==> src/rtl/ram_port_arbiter.sv <==
// ram_port_arbiter: round-robin sharing of one simple dual-port RAM.
// Define RAM_ARB_PRIO_EN to give client 0 fixed top priority.
module ram_port_arbiter #(
  parameter int NREQ    = 4,
  parameter int D_WIDTH = 16,
  parameter int A_WIDTH = 4
) (
  input  logic                      clk,
  input  logic                      rst,
  input  logic [NREQ-1:0]           req,
  input  logic [NREQ-1:0]           we,
  input  logic [NREQ*A_WIDTH-1:0]   addr,
  input  logic [NREQ*D_WIDTH-1:0]   wdata,
  output logic [NREQ-1:0]           gnt,
  output logic [NREQ-1:0]           rvalid,
  output logic [D_WIDTH-1:0]        rdata,
  output logic [A_WIDTH-1:0]        ram_address_write,
  output logic [D_WIDTH-1:0]        ram_data_write,
  output logic                      ram_write_enable,
  output logic [A_WIDTH-1:0]        ram_address_read,
  input  logic [D_WIDTH-1:0]        ram_data_read
);

  localparam int PW = (NREQ > 2) ? $clog2(NREQ) : 1;
  localparam logic [PW-1:0] LAST = PW'(NREQ - 1);
`ifdef RAM_ARB_PRIO_EN
  localparam logic [PW-1:0] PTR_RST = PW'(1);
`else
  localparam logic [PW-1:0] PTR_RST = '0;
`endif

  logic [PW-1:0]      rr_ptr;
  logic [PW-1:0]      rr_nxt;
  logic [PW-1:0]      gnt_idx;
  logic [PW-1:0]      cand;
  logic               gnt_any;
  logic               sel_we;
  logic [A_WIDTH-1:0] sel_addr;
  logic [D_WIDTH-1:0] sel_wdata;

  // First requester at or after rr_ptr, wrapping around.
  always_comb begin
    gnt_any = 1'b0;
    gnt_idx = '0;
    cand    = '0;
`ifdef RAM_ARB_PRIO_EN
    if (req[0]) begin
      gnt_any = 1'b1;
    end else begin
      for (int i = 0; i < NREQ - 1; i++) begin
        cand = PW'(1 + (int'(rr_ptr) - 1 + i) % (NREQ - 1));
        if (!gnt_any && req[cand]) begin
          gnt_any = 1'b1;
          gnt_idx = cand;
        end
      end
    end
`else
    for (int i = 0; i < NREQ; i++) begin
      cand = PW'((int'(rr_ptr) + i) % NREQ);
      if (!gnt_any && req[cand]) begin
        gnt_any = 1'b1;
        gnt_idx = cand;
      end
    end
`endif
    if (rst) gnt_any = 1'b0;
  end

  always_comb begin
    gnt = '0;
    if (gnt_any) gnt[gnt_idx] = 1'b1;
  end

  always_comb begin
    sel_we    = 1'b0;
    sel_addr  = '0;
    sel_wdata = '0;
    for (int i = 0; i < NREQ; i++) begin
      if (gnt[i]) begin
        sel_we    = we[i];
        sel_addr  = addr[i*A_WIDTH +: A_WIDTH];
        sel_wdata = wdata[i*D_WIDTH +: D_WIDTH];
      end
    end
  end

  assign ram_write_enable  = sel_we;
  assign ram_address_write = sel_we ? sel_addr : '0;
  assign ram_data_write    = sel_we ? sel_wdata : '0;
  assign ram_address_read  = (gnt_any && !sel_we) ? sel_addr : '0;
  assign rdata             = ram_data_read;

  // Pointer moves just past the winner; client 0 never moves it in prio mode.
  always_comb begin
    rr_nxt = rr_ptr;
`ifdef RAM_ARB_PRIO_EN
    if (gnt_any && gnt_idx != '0)
      rr_nxt = (gnt_idx == LAST) ? PW'(1) : gnt_idx + PW'(1);
`else
    if (gnt_any)
      rr_nxt = (gnt_idx == LAST) ? '0 : gnt_idx + PW'(1);
`endif
  end

  always_ff @(posedge clk) begin
    if (rst) begin
      rr_ptr <= PTR_RST;
      rvalid <= '0;
    end else begin
      rr_ptr <= rr_nxt;
      rvalid <= (gnt_any && !sel_we) ? gnt : '0;
    end
  end

`ifndef SYNTHESIS
  a_gnt_onehot: assert property (@(posedge clk) $onehot0(gnt));
  a_rv_onehot:  assert property (@(posedge clk) $onehot0(rvalid));
  a_ptr_range:  assert property (@(posedge clk) disable iff (rst)
                  int'(rr_ptr) < NREQ);
`endif

endmodule

==> config.mk <==
export PLATFORM = asap7
export DESIGN_NAME = ram_port_arbiter
export DESIGN_NICKNAME = d
export VERILOG_FILES = /design/src/rtl/ram_port_arbiter.sv
export SDC_FILE = /design/constraint.sdc
export NUM_CORES = 1
export LEC_CHECK = 0
export ABC_AREA = 1
export BUFFER_PORTS_ARGS = -buffer_cell BUFx3_ASAP7_75t_R
export CAP_MARGIN = 20
export CORE_MARGIN = 1
export CORE_UTILIZATION = 39
export CORNER = BC
export CTS_CLUSTER_DIAMETER = 30
export CTS_CLUSTER_SIZE = 8
export DETAILED_ROUTE_END_ITERATION = 10
export PLACE_DENSITY_LB_ADDON = 0.2
export SLEW_MARGIN = 15
export SYNTH_ARGS = -nofsm -noshare
export SYNTH_HDL_FRONTEND = slang
export SYNTH_SLANG_ARGS = --single-unit
==> constraint.sdc <==
# times in ps, capacitances in fF
create_clock -name clk -period 250 [get_ports clk]
set_input_delay 12.5 -clock clk [delete_from_list [all_inputs] [get_ports clk]]
set_output_delay 12.5 -clock clk [all_outputs]
set_load 5 [all_outputs]
==> results.json, run 1 <==
{
  "synth-seq-cells": 6,
  "worst_setup_path_end_kind": "output port",
  "clockRootBuffer": "BUFx2",
  "whs_endpoint": "rr_ptr[1]$_SDFFE_PP0P_",
  "nNetsFinal": 491,
  "path_class": "register to output port",
  "initial_core_util_pct": 40.5,
  "cap_violations": 0,
  "mostFrequentLayoutCell": "BUFx3",
  "cts_made_buffers": 3,
  "report.final.slew_viol_count": 0,
  "vias_per_cell": 6.00,
  "p_int_uw": 871,
  "htree_levels": 1,
  "power_frac_comb_pct": 94.8,
  "ir_drop_v": 0.0102,
  "wirelength_um": 774,
  "worst_slew_pin_slew_ps": 40.8,
  "timing.final.crit_share_pct": 127,
  "netlist_instances": 221,
  "placed_cell_area_um2": 39.0,
  "ys.flop_type": "DFFHQNx1",
  "r2r_cells": 15,
  "min_period_ps": 317,
  "seqPwrFrac_pct": 3.6,
  "stdcell_area_um2": 42.9,
  "io_buffers": 122,
  "rr_startpoint": "rr_ptr[0]$_SDFFE_PP0P_",
  "dpl.hpwl_um": 625,
  "cts_buffer_depth": 2,
  "die_h_um": 10.1,
  "violations": "setup timing",
  "clock_sinks": 6,
  "ant_nets": 0,
  "finish.utilization_pct": 68.2,
  "fp-row-count": 29,
  "p_per_area_mw_per_mm2": 44200,
  "synth_area_leaders": "AOI22x1, AOI21x1, NOR2x1, NAND2x2, DFFHQNx1",
  "clkSlewWorstSetupHoldPaths_ps": 9,
  "skew_ps": 0.830,
  "tritoncts": "built",
  "hp-class": "input pin to register",
  "min_delay_path_depth": 3,
  "syn_area_um2": 25.5,
  "place_congestion": 0.519,
  "clockPowerShare_pct": 1.5,
  "hp-start": "rst",
  "wirelength_m2_um": 265,
  "grtUsagem2_pct": 20.7,
  "dieWidth_um": 10.1,
  "m4_usage_pct": 4.42,
  "layout_common_cells": "BUFx3, AOI22x1, INVx1, BUFx6f, AOI21x1",
  "p_sw_uw": 1030,
  "wl_per_cell_um": 1.76,
  "grt_max_degree": 11,
  "dr_wl_m4_um": 118,
  "yosys.area.top_type": "AOI22x1",
  "clk_latency_ps": 26,
  "max_freq_ghz": 3.15,
  "grt_pass1_vias": 2694,
  "grt_pass1_wl_um": 1240,
  "leakage_uw": 0.0318,
  "routed-via-count": 2644,
  "yosysTopAreaCellShare_pct": 18.3,
  "hold_violations": 0,
  "required_ps": 238,
  "drive_gt1_share_pct": 61.4,
  "dieArea_um2": 102,
  "rsz0062_at_grt": "yes",
  "ff2ff_setup_slack_ps": -25,
  "drt-initial-drc-count": 20,
  "track_usage_pct": 9.46,
  "antenna_cells": 0,
  "wl_m3_um": 322,
  "top_usage_layer": "M2",
  "start_kind": "register",
  "r2r_end": "rvalid[3]$_SDFF_PP0_",
  "use_m3_pct": 16.8,
  "coreArea_um2": 63.0,
  "cp_max_fo": 6,
  "finalSetupViolations": 34,
  "arrival_ps": 304,
  "async_flop_share_pct": 0,
  "area_delta_synth_final_pct": 68.2,
  "pin_count": 155,
  "ys_warn_count": 1,
  "first_pass_iters": 2,
  "drc_errors": 0,
  "overflow": 0,
  "ys_types": 25,
  "finalWorstSetupSlack_ps": -67.0,
  "postSynthAreaPerCell_um2": 0.116,
  "switching_share_pct": 54.1,
  "synth_fp_nets": 327,
  "status": "finished, violations left",
  "relSlewSlack_pct": 87.3,
  "seq_area_frac_synth_pct": 6.85
}
## cells by family after synthesis
family                    Yosys count  synth area share (%)
AOI/OAI and AO/OA                  77                  39.6
xor gates and xnor gates            2                  1.31
buffers and inverters              60                  19.2
DFF                                 6                  6.85
and+or+nand+nor                    76                  33.1
## per-layer routing
metal	share of wire [%]	vias to the layer above
M2	34	1299
M5	8.7	6
M4	15	86
M3	42	203
M6	0	0
M1	-	1050
M7	0	-
## cell type report
type	count	area, um^2
inverters	35	1.90
flip-flops and latches	6	1.75
repair inverters	5	0.598
clock buffers	3	0.219
well taps	58	1.69
multi-input cells	155	19.5
repair buffers	179	17.3
fillers	351	20.1
## power groups by stage
stage	Combinational, uW	Clock, uW	Sequential [uW]
after detailed placement	1560	0	69.0
after CTS	1740	29.0	68.7
final	1800	29.1	68.8
after floorplan	1220	0	65.6
after global placement	1560	0	68.7
after global routing	1860	30.8	69.5
## state kept, by name, summed over array words and instances (netlist names)
name and count:
rvalid 4, rr_ptr 2
## worst max-delay path by stage
| stage | cells past startpoint | start | slack (ps) | end |
|---|---|---|---|---|
| 2_1_floorplan | 14 | rr_ptr[0]$_SDFFE_PP0P_ | -17 | ram_data_write[0] |
| 3_3_place_gp | 16 | rr_ptr[0]$_SDFFE_PP0P_ | -32 | ram_address_read[0] |
| 6_report | 16 | rr_ptr[0]$_SDFFE_PP0P_ | -67 | ram_address_read[0] |
| 3_5_place_dp | 16 | rr_ptr[0]$_SDFFE_PP0P_ | -34 | ram_address_read[0] |
| 5_1_grt | 16 | rr_ptr[0]$_SDFFE_PP0P_ | -77 | ram_address_read[1] |
| 4_1_cts | 16 | rr_ptr[0]$_SDFFE_PP0P_ | -60 | ram_address_read[1] |
## cell usage after synthesis, types with 8 or more instances
master / count
AOI22x1: 32
INVx1: 29
NOR2x1: 25
AOI21x1: 24
BUFx2: 16
NAND2x1: 15
NAND2x2: 14
OAI21x1: 10
NOR2x2: 9
OAI22x1: 8
## what timing repair did
| item | in CTS | in global routing |
|---|---|---|
| pin swaps | 21 | 21 |
| cloned | 6 | 0 |
| hold endpoints to repair | 1 | 0 |
| hold buffers | 1 | 0 |
| endpoints found under the setup margin | 33 | 34 |
| gates resized for setup | 39 | 13 |
| setup buffers | 9 | 6 |
## worst max-delay path: stages (launching register included)
cell and delay, ps:
DFFHQNx1 43, BUFx6f 21, BUFx12f 16, NOR2x2 7
NOR2x1 11, NAND2x2 16, OAI21x1 12, NAND2x1 17
OAI21x1 15, NOR2x2 14, BUFx6f 16, NAND2x2 10
BUFx6f 16, OAI22x1 10, NOR2x1 21, NOR2x2 10
BUFx6f 15
## per-stage QoR
stage / total power (uW) / hold slack, ps / setup slack [ps] / TNS, ps / cells
after global routing: 1960 / 4.47 / -76.7 / -2138 / 441
after global placement: 1620 / 21.2 / -31.6 / -851 / 416
after detailed placement: 1630 / 21.2 / -34.0 / -911 / 416
after floorplan: 1280 / 7.23 / -16.6 / -363 / 221
after CTS: 1830 / 4.01 / -60.1 / -1611 / 435
final: 1900 / 4.36 / -67.0 / -1811 / 441
Note: power is estimated with default switching activity, not from simulation.
==> run 2, diff against run 1 <==
--- a/config.mk
+++ b/config.mk
@@ -5,16 +5,16 @@
 export SDC_FILE = /design/constraint.sdc
 export NUM_CORES = 1
 export LEC_CHECK = 0
-export ABC_AREA = 1
 export BUFFER_PORTS_ARGS = -buffer_cell BUFx3_ASAP7_75t_R
 export CAP_MARGIN = 20
 export CORE_MARGIN = 1
-export CORE_UTILIZATION = 39
+export CORE_UTILIZATION = 33
 export CORNER = BC
 export CTS_CLUSTER_DIAMETER = 30
 export CTS_CLUSTER_SIZE = 8
 export DETAILED_ROUTE_END_ITERATION = 10
 export PLACE_DENSITY_LB_ADDON = 0.2
+export SKIP_LAST_GASP = 1
 export SLEW_MARGIN = 15
 export SYNTH_ARGS = -nofsm -noshare
 export SYNTH_HDL_FRONTEND = slang
==> run 2 against run 1 <==
  * The run still ends with setup timing unresolved
  * Sequential power shrank 35%
  * Non-clock buffer count shrank 51
  * Total power shrank 83%
  * Largest cell class unchanged
==> results.json, run 2 <==
{
  "drc_errors": 0,
  "relSlewSlack_pct": 82.9,
  "largestRegisters": "rvalid (4), rr_ptr (2)",
  "place_congestion": 0.572,
  "finalWorstSetupSlack_ps": -5.05,
  "grt_pass1_vias": 1983,
  "rsz0062_at_grt": "yes",
  "worst_slew_pin_slew_ps": 54.8,
  "clock_sinks": 6,
  "top_register": "rvalid",
  "cts_buffer_depth": 2,
  "switching_share_pct": 41.6,
  "track_usage_pct": 8.68,
  "io_buffers": 122,
  "path_class": "register to output port",
  "routed-via-count": 1969,
  "die_h_um": 9.16,
  "initial_core_util_pct": 33.8,
  "clockPowerShare_pct": 9.4,
  "pin_count": 155,
  "p_int_uw": 186,
  "cp_max_fo": 6,
  "hp-class": "input pin to register",
  "async_flop_share_pct": 0,
  "synth_fp_nets": 261,
  "finalSetupViolations": 14,
  "synth_common_cells": "AO22x1, BUFx2, OA21x2",
  "dr_wl_m4_um": 101,
  "overflow": 0,
  "report.final.slew_viol_count": 0,
  "ys_types": 22,
  "grt_max_degree": 20,
  "area_delta_synth_final_pct": 67.3,
  "cp_slowest_stage_delay_ps": 48,
  "timing.hold.ws_ps": 4.10,
  "seqPwrFrac_pct": 14.0,
  "postSynthAreaPerCell_um2": 0.109,
  "p_sw_uw": 132,
  "coreArea_um2": 50.0,
  "antenna_cells": 0,
  "synth-seq-cells": 6,
  "clkSlewWorstSetupHoldPaths_ps": 10,
  "grt_pass1_wl_um": 953,
  "cpMostUsedCell": "OA211x2",
  "synth.most_common_cell": "AO22x1",
  "finish.utilization_pct": 56.6,
  "min_period_ps": 255,
  "mostFrequentLayoutCell": "BUFx3",
  "drt-initial-drc-count": 24,
  "clockRootBuffer": "BUFx2",
  "worst_path_max_delay_cell": "DFFHQNx1",
  "skew_ps": 1.65,
  "max_freq_ghz": 3.92,
  "ir_drop_v": 0.00188,
  "first_pass_iters": 3,
  "drive_gt1_share_pct": 68.6,
  "synth_area_leaders": "AO22x1, OA21x2, DFFHQNx1, BUFx2, OA211x2",
  "dpl.hpwl_um": 501,
  "hold_buffers": 0,
  "layout_common_cells": "BUFx3, AO22x1, OA21x2, AND2x2, INVx1",
  "vias_per_cell": 6.23,
  "tritoncts": "built",
  "required_ps": 238,
  "worst_setup_path_end_kind": "output port",
  "seq_area_frac_synth_pct": 10.3,
  "ant_nets": 0,
  "netlist_instances": 155,
  "nNetsFinal": 372,
  "crit_chain": "OAI21x1, AO221x2, OA211x2, AOI22x1, AO31x2, INVx5, OA211x2, BUFx6f",
  "largest_reg_flops": 4,
  "timing.final.crit_share_pct": 102,
  "arrival_ps": 243,
  "dieWidth_um": 9.16,
  "fp-row-count": 26,
  "start_kind": "register",
  "leakage_uw": 0.0188,
  "violations": "setup timing",
  "cap_violations": 0,
  "htree_levels": 1,
  "wirelength_um": 611,
  "ys.flop_type": "DFFHQNx1",
  "cp_top_family": "compound AO/OA/AOI/OAI gates",
  "wl_m3_um": 235,
  "clk_latency_ps": 27,
  "ys_warn_count": 1,
  "p_per_area_mw_per_mm2": 11200,
  "cp_num_buf_inv": 2,
  "power_frac_comb_pct": 76.6,
  "yosysTopAreaCellShare_pct": 29.5,
  "yosys.area.top_type": "AO22x1",
  "wirelength_m2_um": 194,
  "status": "finished, violations left",
  "wl_per_cell_um": 1.93,
  "cts_made_buffers": 3,
  "syn_area_um2": 16.9,
  "hold_violations": 0,
  "dieArea_um2": 83.9
}
==> run 2: metal layers <==
metal	GRT usage [%]	vias to the layer above	part of all wire (%)
M1	-	787	-
M2	16.0	911	32
M3	14.3	172	38
M4	6.37	97	17
M5	6.51	2	13
M6	0.0779	0	0
M7	0	-	0
==> run 2: final cells by class <==
type	instances	area [um^2]
clock buffers	3	0.219
inverters	13	0.642
flip-flops and latches	6	1.75
multi-input cells	112	12.6
well taps	52	1.52
fillers	306	21.7
repair inverters	2	0.131
repair buffers	128	11.5
==> run 2: what timing repair did <==
item                                    4_1_cts  5_1_grt
pin swaps                                     4        0
setup buffers                                 4        0
cloned                                        2        0
endpoints found under the setup margin       24       24
gates resized for setup                       6        7
==> run 2: worst paths after layout <==
kind	startpoint	end	slack, ps	cells past startpoint
setup / recovery	rr_ptr[1]$_SDFFE_PP0P_	ram_address_write[2]	-5	8
hold / removal	rst	rr_ptr[0]$_SDFFE_PP0P_	4	3
setup reg to reg	rr_ptr[1]$_SDFFE_PP0P_	rvalid[1]$_SDFF_PP0_	42	7
hold reg to reg	rr_ptr[1]$_SDFFE_PP0P_	rr_ptr[1]$_SDFFE_PP0P_	67	2
==> run 2: worst reg2reg max path: stages, from the launching register on <==
cell      delay (ps)
DFFHQNx1          48
OAI21x1           11
AO221x2           30
OA211x2           28
AOI22x1           12
AO31x2            31
BUFx3             23
AND2x2            16
==> run 2: power groups by stage <==
stage	clock network [uW]	registers, uW	logic (uW)
global route	31.9	44.8	253
finish	29.9	44.6	243
detailed placement	0	45.6	233
floorplan	0	45.4	171
global placement	0	45.6	232
CTS	29.9	44.5	242
==> run 2: kinds of logic after synthesis <==
| group | share of synthesized area (%) |
|---|---|
| compound gates | 57.5 |
| buf+inv | 15.8 |
| simple gates | 16.4 |
| flops | 10.3 |
==> run 2: through the flow <==
stage,worst slack [ps],setup TNS [ps],cell area (um^2),power [uW],instances
after floorplan,27.5,0,16.9,217,155
after global placement,20.4,0,27.2,278,307
after detailed placement,18.8,0,27.2,278,307
after CTS,-4.11,-33.6,28.1,316,316
after global routing,-13.8,-228,28.3,330,316
final,-5.05,-51.4,28.3,318,316
==> run 3, diff against run 2 <==
--- a/config.mk
+++ b/config.mk
@@ -5,10 +5,11 @@
 export SDC_FILE = /design/constraint.sdc
 export NUM_CORES = 1
 export LEC_CHECK = 0
+export ABC_AREA = 1
 export BUFFER_PORTS_ARGS = -buffer_cell BUFx3_ASAP7_75t_R
 export CAP_MARGIN = 20
 export CORE_MARGIN = 1
-export CORE_UTILIZATION = 33
+export CORE_UTILIZATION = 39
 export CORNER = BC
 export CTS_CLUSTER_DIAMETER = 30
 export CTS_CLUSTER_SIZE = 8
==> run 3 against run 2 <==
  * The run still ends with setup timing unresolved
  * Fmax fell by 19%
  * First-iteration DRC count fell by 8.3%
  * Critical path depth rose by 7
  * Total power rose to 5.9 times the previous value
  * Combinational power rose to 7.3 times the previous value
  * Non-clock buffer count rose by 49
  * Routed wire length rose by 26%
==> results.json, run 3 (synthesized netlist as in run 1, its figures left out) <==
{
  "grt_pass1_wl_um": 1240,
  "ant_nets": 0,
  "switching_share_pct": 54.2,
  "status": "finished, violations left",
  "cap_violations": 0,
  "dp_cells": 416,
  "initial_core_util_pct": 40.5,
  "clock_sinks": 6,
  "finish.utilization_pct": 67.3,
  "rsz0062_at_grt": "yes",
  "finalSetupTns_ps": -1760,
  "place_congestion": 0.519,
  "clk_latency_ps": 26,
  "antenna_cells": 0,
  "seq_area_um2": 1.75,
  "skew_ps": 0.795,
  "drt-initial-drc-count": 22,
  "place_ws_ps": -34.0,
  "p_int_uw": 856,
  "worst_slew_pin_slew_ps": 40.7,
  "seqPwrFrac_pct": 3.7,
  "cpMostUsedCell": "NOR2x2",
  "clkSlewWorstSetupHoldPaths_ps": 9,
  "min_period_ps": 315,
  "p_sw_uw": 1010,
  "io_buffers": 122,
  "finalSetupViolations": 32,
  "cp-endpoint": "ram_data_write[5]",
  "wirelength_um": 767,
  "area_delta_synth_final_pct": 66.0,
  "n_fill_cell": 350,
  "vias_per_cell": 6.01,
  "cp_max_fo": 8,
  "path_class": "register to output port",
  "layout_common_cells": "BUFx3, AOI22x1, INVx1, AOI21x1, BUFx6f",
  "p_per_area_mw_per_mm2": 44100,
  "tritoncts": "built",
  "clockRootBuffer": "BUFx2",
  "arrival_ps": 302,
  "coreArea_um2": 63.0,
  "crit_chain": "BUFx6f, BUFx12f, NOR2x2, NOR2x1, NAND2x2, OAI21x1, NAND2x1, OAI21x1, NOR2x2, NAND3x1, NAND2x1, NOR2x2, BUFx6f, AOI21x1, BUFx3",
  "die_h_um": 10.1,
  "grt_pass1_vias": 2688,
  "leakage_uw": 0.0312,
  "wl_per_cell_um": 1.75,
  "violations": "setup timing",
  "power_frac_comb_pct": 94.8,
  "clockPowerShare_pct": 1.5,
  "dieArea_um2": 102,
  "mostFrequentLayoutCell": "BUFx3",
  "routed-via-count": 2639,
  "dr_wl_m4_um": 114,
  "worst_setup_path_end_kind": "output port",
  "ir_drop_v": 0.00945,
  "hold_violations": 0,
  "fp-row-count": 29,
  "start_kind": "register",
  "finalWorstSetupSlack_ps": -64.7,
  "drive_gt1_share_pct": 59.8,
  "multi_input_area_um2": 19.2,
  "wl_m3_um": 315,
  "htree_levels": 1,
  "top_register": "rvalid",
  "wirelength_m2_um": 270,
  "pin_count": 155,
  "largestRegisters": "rvalid (4), rr_ptr (2)",
  "timing.final.crit_share_pct": 126,
  "r2r_cells": 15,
  "cts_made_buffers": 3,
  "track_usage_pct": 9.44,
  "cp_slowest_stage_delay_ps": 43,
  "largest_reg_flops": 4,
  "min_delay_path_depth": 3,
  "required_ps": 238,
  "hp-class": "input pin to register",
  "grt_max_degree": 11,
  "dpl.hpwl_um": 625,
  "overflow": 0,
  "fin_cells": 439,
  "worst_path_max_delay_cell": "DFFHQNx1",
  "drc_errors": 0,
  "dieWidth_um": 10.1,
  "r2r_end": "rvalid[1]$_SDFF_PP0_",
  "first_pass_iters": 3,
  "max_freq_ghz": 3.18,
  "rr_startpoint": "rr_ptr[0]$_SDFFE_PP0P_",
  "startpoint": "rr_ptr[0]$_SDFFE_PP0P_",
  "nNetsFinal": 489,
  "ff2ff_setup_slack_ps": -24,
  "relSlewSlack_pct": 87.3,
  "report.final.slew_viol_count": 0,
  "cts_buffer_depth": 2
}
## run 3: cell count changes in the layout (fill, tap and decap cells not counted), sizes merged, moves of 22 or more
cell | before | now
AOI22 | 1 | 32
INV | 15 | 40
NOR2 | 1 | 34
AOI21 | 2 | 24
AO22 | 38 | 0
BUF | 131 | 180
## run 3: through the flow
stage	instance area, um^2	power, uW	hold WS [ps]
after detailed placement	39.0	1630	21.2
after floorplan	25.8	1280	7.23
after global routing	42.4	1930	4.73
after global placement	39.0	1620	21.2
final	42.4	1870	4.72
after CTS	41.7	1830	4.01
## run 3: worst min-delay path by stage
stage	start	to	slack (ps)
floorplan	rst	rr_ptr[1]$_SDFFE_PP0P_	7
global placement	rst	rr_ptr[1]$_SDFFE_PP0P_	21
detailed placement	rst	rr_ptr[1]$_SDFFE_PP0P_	21
CTS	rst	rr_ptr[1]$_SDFFE_PP0P_	4
global route	rst	rr_ptr[1]$_SDFFE_PP0P_	5
finish	rst	rr_ptr[1]$_SDFFE_PP0P_	5
## run 3: cell type report
cell class	instances	area share, %
clock buffer	3	0.516
inverter	35	4.44
multi-input combinational	155	45.3
sequential	6	4.13
tap	58	3.99
timing repair buffer	177	40.3
timing repair inverter	5	1.41
## run 3: worst max-delay path, delay by kind of cell (launching register included)
kind                   cells  cell delay (ps)
AOI/OAI and AO/OA          3               38
buffers and inverters      4               77
DFF                        1               43
and+or+nand+nor            8              108
## run 3: power groups by stage
stage	combinational, uW	clock, uW	sequential (uW)
3_5_place_dp	1560	0	69.0
4_1_cts	1730	29.0	68.7
2_1_floorplan	1220	0	65.6
3_3_place_gp	1560	0	68.7
5_1_grt	1830	30.6	69.6
6_report	1770	28.7	68.8
## run 3: timing repair
item,CTS,global route
setup buffers,9,3
cloned,6,1
pin swaps,12,16
setup endpoints to repair,33,34
hold buffers,1,0
hold endpoints to repair,1,0
resized for setup,37,8
## run 3: routing by layer
layer	GRT usage, %	share of wire [%]
M6	0.194	0
M4	4.42	15
M7	0	0
M2	20.7	35
M5	4.56	8.6
M3	16.7	41
